$ cat src/rtl/drawbridge_pkg.sv
// Shared encodings for the drawbridge controller and its plant model.
//   - FLAT/LIFTING/UPRIGHT/LOWERING: 2-bit controller state codes.
//     The plant takes its motor direction from these codes.
//   - boat_state_e: states of the plant's boat-passage FSM.
package drawbridge_pkg;

  localparam logic [1:0] FLAT     = 2'd0;
  localparam logic [1:0] LIFTING  = 2'd1;
  localparam logic [1:0] UPRIGHT  = 2'd2;
  localparam logic [1:0] LOWERING = 2'd3;

  typedef enum logic [1:0] {
    BoatIdle,
    BoatApproach,
    BoatPassing
  } boat_state_e;

endpackage

$ cat src/rtl/step_tick.sv
// Motor step prescaler.
//   Clk   : clock, rising edge
//   Reset : asynchronous, active-high
//   en    : motor running; a low level discards any partial count
//   tick  : high during the last cycle of every STEP_DIV-cycle period while en is high
module step_tick #(
  parameter int unsigned STEP_DIV = 4
) (
  input  logic Clk,
  input  logic Reset,
  input  logic en,
  output logic tick
);

  localparam int unsigned CW = (STEP_DIV > 1) ? $clog2(STEP_DIV) : 1;
  localparam logic [CW-1:0] Last = CW'(STEP_DIV - 1);

  logic [CW-1:0] cnt_q, cnt_d;

  assign tick = en && (cnt_q == Last);

  always_comb begin
    cnt_d = cnt_q + CW'(1);
    if (!en || tick) begin
      cnt_d = '0;
    end
  end

  always_ff @(posedge Clk or posedge Reset) begin
    if (Reset) begin
      cnt_q <= '0;
    end else begin
      cnt_q <= cnt_d;
    end
  end

endmodule

$ cat src/rtl/drawbridge_plant.sv
// Behavioural plant for the DrawBridge controller: turns motor command and
// controller state into bridge position, limit sensors and a boat sensor.
//   Clk, Reset     : clock (rising edge), asynchronous active-high reset
//   MT, State      : motor run command and controller state (sets direction)
//   BoatReq        : one-cycle boat-arrival pulse
//   FaultH         : fault injection, forces H high and L low
//   H, L           : high/low limit sensors (combinational from Angle, FaultH)
//   BS             : boat present
//   Angle          : bridge position, 0 = down, TRAVEL = up
//   Stall          : one-cycle pulse on a step tick that could not move the bridge
//   Collide        : sticky, bridge below full height while a boat was passing
module drawbridge_plant
  import drawbridge_pkg::*;
#(
  parameter int unsigned TRAVEL      = 8,
  parameter int unsigned STEP_DIV    = 4,
  parameter int unsigned PASS_CYCLES = 6,
  parameter int unsigned AW          = 4
) (
  input  logic          Clk,
  input  logic          Reset,
  input  logic          MT,
  input  logic [1:0]    State,
  input  logic          BoatReq,
  input  logic          FaultH,
  output logic          H,
  output logic          L,
  output logic          BS,
  output logic [AW-1:0] Angle,
  output logic          Stall,
  output logic          Collide
);

  localparam int unsigned PW = $clog2(PASS_CYCLES + 1);
  localparam logic [AW-1:0] TravelPos = AW'(TRAVEL);
  localparam logic [PW-1:0] PassLoad  = PW'(PASS_CYCLES);

  logic          tick;
  logic [AW-1:0] angle_q, angle_d;
  logic          stall_q, stall_d;
  logic          collide_q, collide_d;
  boat_state_e   boat_q, boat_d;
  logic [PW-1:0] pass_q, pass_d;
  logic          at_top;

  step_tick #(
    .STEP_DIV(STEP_DIV)
  ) u_step_tick (
    .Clk  (Clk),
    .Reset(Reset),
    .en   (MT),
    .tick (tick)
  );

  // True position only; FaultH must not let a boat start passing.
  assign at_top = (angle_q == TravelPos);

  // Position: saturating, one step per tick in the commanded direction.
  always_comb begin
    angle_d = angle_q;
    stall_d = 1'b0;
    if (tick) begin
      if (State == LIFTING && angle_q < TravelPos) begin
        angle_d = angle_q + AW'(1);
      end else if (State == LOWERING && angle_q != '0) begin
        angle_d = angle_q - AW'(1);
      end else begin
        stall_d = 1'b1;
      end
    end
  end

  // Boat passage FSM; BoatReq outside idle is dropped.
  always_comb begin
    boat_d = boat_q;
    pass_d = pass_q;
    unique case (boat_q)
      BoatIdle: begin
        pass_d = '0;
        if (BoatReq) begin
          boat_d = BoatApproach;
        end
      end
      BoatApproach: begin
        if (at_top) begin
          boat_d = BoatPassing;
          pass_d = PassLoad;
        end
      end
      BoatPassing: begin
        if (pass_q == PW'(1)) begin
          boat_d = BoatIdle;
          pass_d = '0;
        end else begin
          pass_d = pass_q - PW'(1);
        end
      end
      default: begin
        boat_d = BoatIdle;
        pass_d = '0;
      end
    endcase
  end

  // Judged on next-state so Collide rises on the same edge the bridge leaves the top.
  always_comb begin
    collide_d = collide_q | ((boat_d == BoatPassing) && (angle_d != TravelPos));
  end

  always_ff @(posedge Clk or posedge Reset) begin
    if (Reset) begin
      angle_q   <= '0;
      stall_q   <= 1'b0;
      collide_q <= 1'b0;
      boat_q    <= BoatIdle;
      pass_q    <= '0;
    end else begin
      angle_q   <= angle_d;
      stall_q   <= stall_d;
      collide_q <= collide_d;
      boat_q    <= boat_d;
      pass_q    <= pass_d;
    end
  end

  assign Angle   = angle_q;
  assign Stall   = stall_q;
  assign Collide = collide_q;
  assign BS      = (boat_q != BoatIdle);
  assign H       = at_top | FaultH;
  assign L       = (angle_q == '0) & ~FaultH;

endmodule

$ cat config.mk
export PLATFORM = ihp-sg13g2
export DESIGN_NAME = drawbridge_plant
export DESIGN_NICKNAME = d
export VERILOG_FILES = /design/src/rtl/drawbridge_pkg.sv /design/src/rtl/step_tick.sv /design/src/rtl/drawbridge_plant.sv
export SDC_FILE = /design/constraint.sdc
export NUM_CORES = 1
export LEC_CHECK = 0
export BUFFER_PORTS_ARGS = -buffer_cell sg13g2_buf_2
export CAP_MARGIN = 25
export CELL_PAD_IN_SITES_DETAIL_PLACEMENT = 0
export CELL_PAD_IN_SITES_GLOBAL_PLACEMENT = 1
export CORE_AREA = 18 18 81 84
export DETAILED_ROUTE_END_ITERATION = 10
export DIE_AREA = 0 0 99 102
export GPL_TIMING_DRIVEN = 0
export PLACE_DENSITY = 0.69
export REMOVE_ABC_BUFFERS = 1
export SLEW_MARGIN = 5
export SYNTH_ARGS = -nofsm -noshare
export SYNTH_HDL_FRONTEND = slang
export SYNTH_SLANG_ARGS = --single-unit
$ cat constraint.sdc
create_clock -name Clk -period 2 [get_ports Clk]
set_input_delay 0.3 -clock Clk [delete_from_list [all_inputs] [get_ports Clk]]
set_output_delay 0.3 -clock Clk [all_outputs]
set_load 0.01 [all_outputs]
==> results of run 1 <==
[per-layer routing]
layer   up-vias  GRT usage [%]  routed length (um)  share of wire [%]
Metal2      234           8.32                1160                 56
Metal3        4           4.61                 914                 44
Metal4        0              0                  12               0.58
Metal1      298              -                   -                  -
Metal5        -              0                   0                  0
[per-stage QoR]
stage	instance area, sq um	power, uW
after CTS	1390	631
after detailed placement	1360	551
final	1390	626
after floorplan	1210	500
after global placement	1340	546
after global routing	1390	658
[synthesized netlist by cell type]
master / instances / area share (%)
a21o_1: 2 / 2.1
a21o_2: 1 / 1.2
a21oi_1: 8 / 6.0
a221oi_1: 1 / 1.2
and2_1: 1 / 0.75
dfrbpq_1: 13 / 53
inv_1: 7 / 3.2
nand2_1: 2 / 1.2
nand2b_1: 1 / 0.75
nand3_1: 2 / 1.5
nand3b_1: 1 / 1.1
nor2_1: 4 / 2.4
nor2b_1: 4 / 3.0
nor3_1: 3 / 2.3
nor4_1: 2 / 1.8
nor4_2: 2 / 3.6
o21ai_1: 8 / 6.0
or2_1: 3 / 2.3
or3_1: 1 / 1.1
xnor2_1: 1 / 1.2
xor2_1: 4 / 4.8
[cells in the final DEF (no fill, tap or decap), types with 3 or more instances in the layout]
| master | instances |
|---|---|
| inv_1 | 8 |
| nor2b_1 | 4 |
| nor2_1 | 4 |
| nor3_1 | 3 |
| o21ai_1 | 8 |
| xor2_1 | 4 |
| dfrbpq_1 | 13 |
| a21oi_1 | 8 |
| or2_1 | 3 |
| buf_2 | 18 |
[cells by family after synthesis]
kind of cell	count (synthesis)	synth area share [%]
AND/OR/NAND/NOR	26	21.6
AO/OA/AOI/OAI	20	16.5
buffers and inverters	7	3.15
flip-flops	13	52.7
XOR/XNOR	5	6.01
[power by group]
group / switching [uW] / internal [uW] / total (uW)
combinational: 48.7 / 53.5 / 102
sequential: 43.8 / 395 / 439
clock: 53.3 / 31.7 / 85.1
[flip-flops by register name, indices dropped and copies added (netlist names)]
register and flops:
Angle 4, pass_q 3, boat_q 2, u_step_tick.cnt_q 2, Collide 1, Stall 1
[critical path: cells and delay by family (launching register included)]
kind,cells,cell delay [ns]
buffers and inverters,2,0.18
DFF,1,0.28
and+or+nand+nor,2,0.64
[cell type report]
class | count | area, sq um | share of cell area, %
multi-input cells | 51 | 533 | 38.3
clock buffers | 3 | 27.2 | 1.96
inverters | 7 | 38.1 | 2.74
clock inverters | 1 | 5.44 | 0.391
repair buffers | 17 | 151 | 10.8
flip-flops and latches | 13 | 637 | 45.8
[worst max path at each step]
stage / from / cells past startpoint / to / slack (ns)
final: Angle[3] / 4 / H / 0.42
after global routing: Angle[3] / 4 / H / 0.24
after CTS: Angle[3] / 4 / H / 0.36
after detailed placement: Angle[3] / 4 / H / 0.58
after global placement: Angle[3] / 4 / H / 0.59
after floorplan: MT / 6 / Collide / 0.86
==> metrics.yaml, run 1 <==
outcome:
  status: "completed"
die:
  rows: 17
  initial_core_util_pct: 30.1
  io_pins: 16
  die_width_um: 99
  core_sq_um: 4010
  die_h_um: 102
  tap-cell-count: 0
  dieArea_sq_um: 10100
clock_network:
  path_clk_slew_ns: 0.07
  hold_buffers: 0
  numClockSinks: 13
  cts_buffers: 3
  cts_resized: 0
  clock_latency_ns: 0.17
  postCtsSetupRepairBufs: 0
  htree_levels: 1
  cts_tree: "done"
  cts_root_buf: "buf_2"
  cts_buffer_depth: 2
sta:
  hold_viol: 0
  fin_crit_sh_pct: 79.1
  relSlewSlack_pct: 78.3
  hold_ws_ns: 0.282
  fmax_mhz: 632
  worst_pin_slew_ns: 0.545
  drv_fanout: 0
  skew_ns: 0.00310
  slew_violations: 0
  setup_tns_ns: 0
  postLayoutSetupSlackWorst_ns: 0.419
  rsz0062_at_grt: "false"
  finalSetupViolations: 0
  period_minus_slack_ns: 1.58
logic_synthesis:
  ys_types: 21
  yosysSeqAreaShare_pct: 52.7
  synth_area_per_cell_sq_um: 17.0
  ys_seq_elements: 13
  ys_warn_count: 1
  syn_area_sq_um: 1210
  synthCells: 71
routing:
  drt_wl_total_mm: 2.09
  drt-initial-drc-count: 55
  wl_per_cell_um: 22.7
  drc: 0
  drt_first_pass_iters: 4
  ant_nets: 0
  via_count: 536
  viasPerCell: 5.83
critical_path:
  cp_cell_sequence: "inv_1 -> nor4_1 -> or2_1 -> buf_2"
  worstReg2RegEnd: "Collide"
  start_kind: "flip-flop"
  rrSetupSlack_ns: 0.72
  end_kind: "primary output"
  worst_path_max_delay_cell: "nor4_1"
  cp_max_fo: 8
  reg2reg_depth: 4
  worstReg2RegStart: "Angle[3]"
  critical_path_class: "reg2out"
  crit_arrival_ns: 1.28
  slowest_delay_ns: 0.47
  worstPathRequired_ns: 1.70
global_routing:
  grt_pass1_wl_mm: 3.44
  antenna_found_initial: 0
  grtUsageTotal_pct: 3.14
  grt_max_degree: 9
  gr-total-overflow: 0
  grt_pass1_vias: 546
power_and_ir_drop:
  p_per_area_nw_per_um2: 450
  p_leak_uw: 0.167
  ir_drop_uv: 3460
layout:
  final_nets: 100
  area_growth_pct: 15.2
  postLayoutCoreUtil_pct: 34.7
  n_antenna_cell: 0
  nFillCells: 272
  drive_gt1_share_pct: 22.8
  fin_cells: 92
placed_design:
  pre_cts_ws_ns: 0.580
  dpl.hpwl_mm: 1.64
  place.gp.congestion: 0.477
  portBuffers: 15
  dp_cells: 88
flow_run:
  cap_violations: 0
min_path:
  hold_path_depth: 2
  holdPathEnd: "u_step_tick.cnt_q[1]"
  min_from: "MT"
  hold_path_class: "in2reg"
(Power assumes the default switching activity.)
==> inputs of run 2 (changes only) <==
- PLACE_DENSITY: 0.69 -> 0.71
- clock period: 2 -> 1.45 ns (I/O delays scaled with it)
==> run 2 against run 1 <==
  * Final cell count unchanged
  * Setup slack got worse by 0.23 ns
  * Flip-flop and latch count unchanged
  * Combinational power increased by 38%
  * Total power increased by 38%
  * Clock-buffer cell count unchanged
  * Clock skew decreased by 0.0025 ns
  * First-iteration DRC count increased by 22%
  * Largest power group unchanged
  * Critical path depth unchanged
==> metrics.yaml, run 2 (synthesized netlist as in run 1, its figures left out) <==
die:
  rows: 17  # unchanged
  initial_core_util_pct: 30.1  # unchanged
  dieArea_sq_um: 10100  # unchanged
  tap-cell-count: 0  # unchanged
  core_sq_um: 4010  # unchanged
  io_pins: 16  # unchanged
  die_width_um: 99  # unchanged
  die_h_um: 102  # unchanged
layout:
  n_antenna_cell: 0  # unchanged
  final_cell_mix: "buf_2, dfrbpq_1, inv_1, a21oi_1, o21ai_1"
  largest_register_ffs: 4  # unchanged
  nFillCells: 267  # -1.8%
  fin_cells: 92  # unchanged
  final_common_cell: "buf_2"
  final_nets: 100  # unchanged
  area_growth_pct: 16.1
  drive_gt1_share_pct: 23.9  # +1.1 points
critical_path:
  start_kind: "flip-flop"
  crit_arrival_ns: 1.04  # -0.24 ns
  end_kind: "primary output"
  reg2reg_depth: 6  # +2
  worstPathRequired_ns: 1.23  # -0.47 ns
  cp_max_fo: 8  # unchanged
  critical_path_class: "reg2out"
sta:
  period_minus_slack_ns: 1.26
  slew_violations: 0  # unchanged
  rsz0062_at_grt: "false"
  relSlewSlack_pct: 88.4  # +10 points
  fin_crit_sh_pct: 86.8
  skew_ns: 0.000573  # -0.00252 ns
  setup_tns_ns: 0  # unchanged
  hold_viol: 0  # unchanged
  finalSetupViolations: 0  # unchanged
  worst_pin_slew_ns: 0.290  # -0.254 ns
  drv_fanout: 0  # unchanged
  fmax_mhz: 795
power_and_ir_drop:
  p_per_area_nw_per_um2: 616  # +37%
  power_uw: 864  # +38%
  ir_drop_uv: 1910  # -45%
  p_leak_uw: 0.167  # -0.18%
  switching_power_uw: 201  # +38%
  sw_frac_of_total_pct: 23.2  # -0.043 points
  power.internal_uw: 663  # +38%
  pwr-share-clk_pct: 13.1  # -0.5 points
  sequentialPowerShare_pct: 70.5  # +0.4 points
  pwr-share-comb_pct: 16.4  # about the same
clock_network:
  htree_levels: 1  # unchanged
  cts_root_buf: "buf_2"
  cts_resized: 1  # +1
  cts_buffers: 3  # unchanged
  cts_buffer_depth: 2  # unchanged
  cts_tree: "done"
  postCtsSetupRepairBufs: 0  # unchanged
  hold_buffers: 0  # unchanged
  numClockSinks: 13  # unchanged
  clock_latency_ns: 0.17  # about the same
  path_clk_slew_ns: 0.07  # about the same
min_path:
  hold_path_class: "in2reg"
  hold_path_depth: 2  # unchanged
global_routing:
  antenna_found_initial: 0  # unchanged
  grtUsageTotal_pct: 3.00  # -0.14 points
  gr-total-overflow: 0  # unchanged
  grt_max_degree: 9  # unchanged
  grt_pass1_vias: 558  # +2.2%
  grt_pass1_wl_mm: 3.37  # -2.1%
routing:
  via_count: 527  # -1.7%
  ant_nets: 0  # unchanged
  drt-initial-drc-count: 67  # +22%
  viasPerCell: 5.73  # -1.7%
  drc: 0  # unchanged
  wl_per_cell_um: 21.6  # -4.8%
  drt_wl_total_mm: 1.99  # -4.8%
  drt_first_pass_iters: 4  # unchanged
placed_design:
  dpl.hpwl_mm: 1.59  # -3.0%
  dp_cells: 88  # unchanged
  place.gp.congestion: 0.474  # -0.55%
  portBuffers: 15  # unchanged
flow_run:
  cap_violations: 0  # unchanged
outcome:
  status: "completed"
## run 2: power groups by stage
stage	logic [uW]	clock network (uW)	registers (uW)
final	141	113	609
after CTS	145	118	611
after global routing	160	128	620
after global placement	139	0	616
after floorplan	79.4	0	610
after detailed placement	144	0	617
## run 2: critical path, stage by stage (launching register included)
cell      delay, ns
dfrbpq_1       0.28
inv_1          0.10
nor4_2         0.28
or2_1          0.14
buf_2          0.08
## run 2: final cells by class
cell class	instances	area, sq um	share of cell area, %
clock inverter	1	5.44	0.388
sequential	13	637	45.4
multi-input combinational	51	544	38.8
clock buffer	3	27.2	1.94
inverter	7	38.1	2.72
timing repair buffer	17	151	10.7
## run 2: worst paths after layout
check,endpoint,slack (ns),from
max,H,0.19,Angle[3]
min,u_step_tick.cnt_q[1],0.20,MT
max reg2reg,Collide,0.24,u_step_tick.cnt_q[0]
min reg2reg,Collide,0.29,Collide
max in group asynchronous,Angle[1],0.91,Reset
min in group asynchronous,u_step_tick.cnt_q[0],0.42,Reset
## run 2: layer usage
layer	wire length (um)	vias to the layer above	track usage, %
Metal1	-	300	-
Metal5	0	-	0
Metal2	1090	219	7.33
Metal4	26	0	0
Metal3	867	8	4.91
## run 2: per-stage QoR
stage / util [%] / area (sq um) / hold slack [ns] / setup slack, ns
finish: 35.0 / 1400 / 0.198 / 0.192
global route: 35.0 / 1400 / 0.196 / 0.0730
CTS: 35.0 / 1400 / 0.196 / 0.158
detailed placement: 33.9 / 1360 / 0.269 / 0.150
global placement: 33.5 / 1340 / 0.260 / 0.147
floorplan: - / 1210 / 0.251 / 0.394
==> inputs of run 3 (changes only) <==
- MAX_ROUTING_LAYER: default -> Metal4
==> run 3 against run 2 <==
  * Worst hold slack about the same
  * Utilization unchanged
  * Sequential share of layout area unchanged
  * Register-to-register slack about the same
  * Total power about the same
  * Maximum frequency hardly changed
  * Clock-buffer cell count unchanged
  * Critical path type unchanged
  * Die area is the same
  * Critical path depth did not move
  * First-iteration DRC count down 7.5%
  * Largest cell class unchanged
  * Sequential power about the same
==> metrics.yaml, run 3 (synthesized netlist as in run 1, its figures left out) <==
die:
  tap-cell-count: 0  # unchanged
  io_pins: 16  # unchanged
  rows: 17  # unchanged
  core_sq_um: 4010  # unchanged
  initial_core_util_pct: 30.1  # unchanged
  die_width_um: 99  # unchanged
  die_h_um: 102  # unchanged
  dieArea_sq_um: 10100  # unchanged
routing:
  drt_wl_total_mm: 1.99  # unchanged
  ant_nets: 0  # unchanged
  viasPerCell: 5.73  # unchanged
  drt_first_pass_iters: 4  # unchanged
  drt-initial-drc-count: 62  # -7.5%
  drc: 0  # unchanged
  wl_per_cell_um: 21.6  # unchanged
  via_count: 527  # unchanged
clock_network:
  htree_levels: 1  # unchanged
  path_clk_slew_ns: 0.07  # about the same
  cts_resized: 1  # unchanged
  postCtsSetupRepairBufs: 0  # unchanged
  clock_latency_ns: 0.17  # about the same
  hold_buffers: 0  # unchanged
  numClockSinks: 13  # unchanged
  cts_tree: "done"
  cts_buffer_depth: 2  # unchanged
  cts_root_buf: "buf_2"
  cts_buffers: 3  # unchanged
global_routing:
  grt_max_degree: 9  # unchanged
  antenna_found_initial: 0  # unchanged
  gr-total-overflow: 0  # unchanged
  grt_pass1_wl_mm: 3.37  # unchanged
  grt_pass1_vias: 560  # +0.36%
  grtUsageTotal_pct: 4.15  # +1.1 points
sta:
  relSlewSlack_pct: 88.4  # about the same
  hold_viol: 0  # unchanged
  drv_fanout: 0  # unchanged
  hold_ws_ns: 0.198  # +0.000155 ns
  skew_ns: 0.000452  # -0.000122 ns
  finalSetupViolations: 0  # unchanged
  setup_tns_ns: 0  # unchanged
  slew_violations: 0  # unchanged
  fmax_mhz: 795  # about the same
  worst_pin_slew_ns: 0.290  # -0.00000572 ns
  rsz0062_at_grt: "false"
  period_minus_slack_ns: 1.26  # -0.000326 ns
  fin_crit_sh_pct: 86.8  # about the same
min_path:
  hold_path_depth: 2  # unchanged
  holdPathEnd: "u_step_tick.cnt_q[1]"
  min_from: "MT"
  hold_path_class: "in2reg"
critical_path:
  end_kind: "primary output"
  rrSetupSlack_ns: 0.24  # about the same
  worst_path_max_delay_cell: "dfrbpq_1"
  worstReg2RegEnd: "Collide"
  start_kind: "flip-flop"
  cpLargestDelayFamily: "simple AND/OR/NAND/NOR gates"
  worstReg2RegStart: "u_step_tick.cnt_q[0]"
  crit_arrival_ns: 1.04  # about the same
  reg2reg_depth: 6  # unchanged
  cp_max_fo: 8  # unchanged
  slowest_delay_ns: 0.28  # about the same
  worstPathRequired_ns: 1.23  # about the same
  critical_path_class: "reg2out"
  cp_cell_sequence: "inv_1 -> nor4_2 -> or2_1 -> buf_2"
  crit_buf_inv: 2  # unchanged
layout:
  nFillCells: 267  # unchanged
  postLayoutCoreUtil_pct: 35.0  # unchanged
  final_cell_mix: "buf_2, dfrbpq_1, inv_1, a21oi_1, o21ai_1"
  area_growth_pct: 16.1  # unchanged
  largest_register_ffs: 4  # unchanged
  final_nets: 100  # unchanged
  drive_gt1_share_pct: 23.9  # unchanged
  final_common_cell: "buf_2"
  n_antenna_cell: 0  # unchanged
placed_design:
  portBuffers: 15  # unchanged
  place.gp.congestion: 0.586  # +24%
  dpl.hpwl_mm: 1.59  # unchanged
power_and_ir_drop:
  p_leak_uw: 0.167  # unchanged
  p_per_area_nw_per_um2: 616  # about the same
  ir_drop_uv: 1910  # +0.30%
  power_uw: 864  # about the same
outcome:
  status: "completed"
flow_run:
  cap_violations: 0  # unchanged
run 3: cell counts in the layout (fill, tap and decap cells not counted):
No cell type changed its count.
run 3: final cells by class:
cell class	count	area [sq um]	area share, %
sequential	13	637	45.4
multi-input combinational	51	544	38.8
timing repair buffer	17	151	10.7
inverter	7	38.1	2.72
clock buffer	3	27.2	1.94
clock inverter	1	5.44	0.388
run 3: worst max path at each step:
stage / startpoint / end / slack (ns) / cells after the start
final: Angle[3] / H / 0.19 / 4
after global routing: Angle[3] / H / 0.07 / 4
after CTS: Angle[3] / H / 0.16 / 4
after detailed placement: MT / Collide / 0.15 / 7
after global placement: MT / Collide / 0.15 / 7
after floorplan: MT / Collide / 0.39 / 6
run 3: stage by stage:
stage	std cells	setup WS (ns)	cell area, sq um
6_report	92	0.192	1400
3_5_place_dp	88	0.150	1360
4_1_cts	92	0.158	1400
2_1_floorplan	71	0.394	1210
5_1_grt	92	0.0730	1400
3_3_place_gp	86	0.147	1340
run 3: layer usage:
metal / global-route usage [%] / part of all wire, % / wire (um) / vias to the layer above
Metal5: - / 0 / 0 / -
Metal4: 0 / 1.3 / 26 / 0
Metal3: 4.91 / 44 / 869 / 8
Metal2: 7.33 / 55 / 1090 / 219
Metal1: - / - / - / 300
run 3: power breakdown:
part | total (uW) | internal, uW | switching, uW
Clock | 113 | 43.6 | 69.5
Sequential | 610 | 546 | 64.1
Combinational | 141 | 73.9 | 67.2
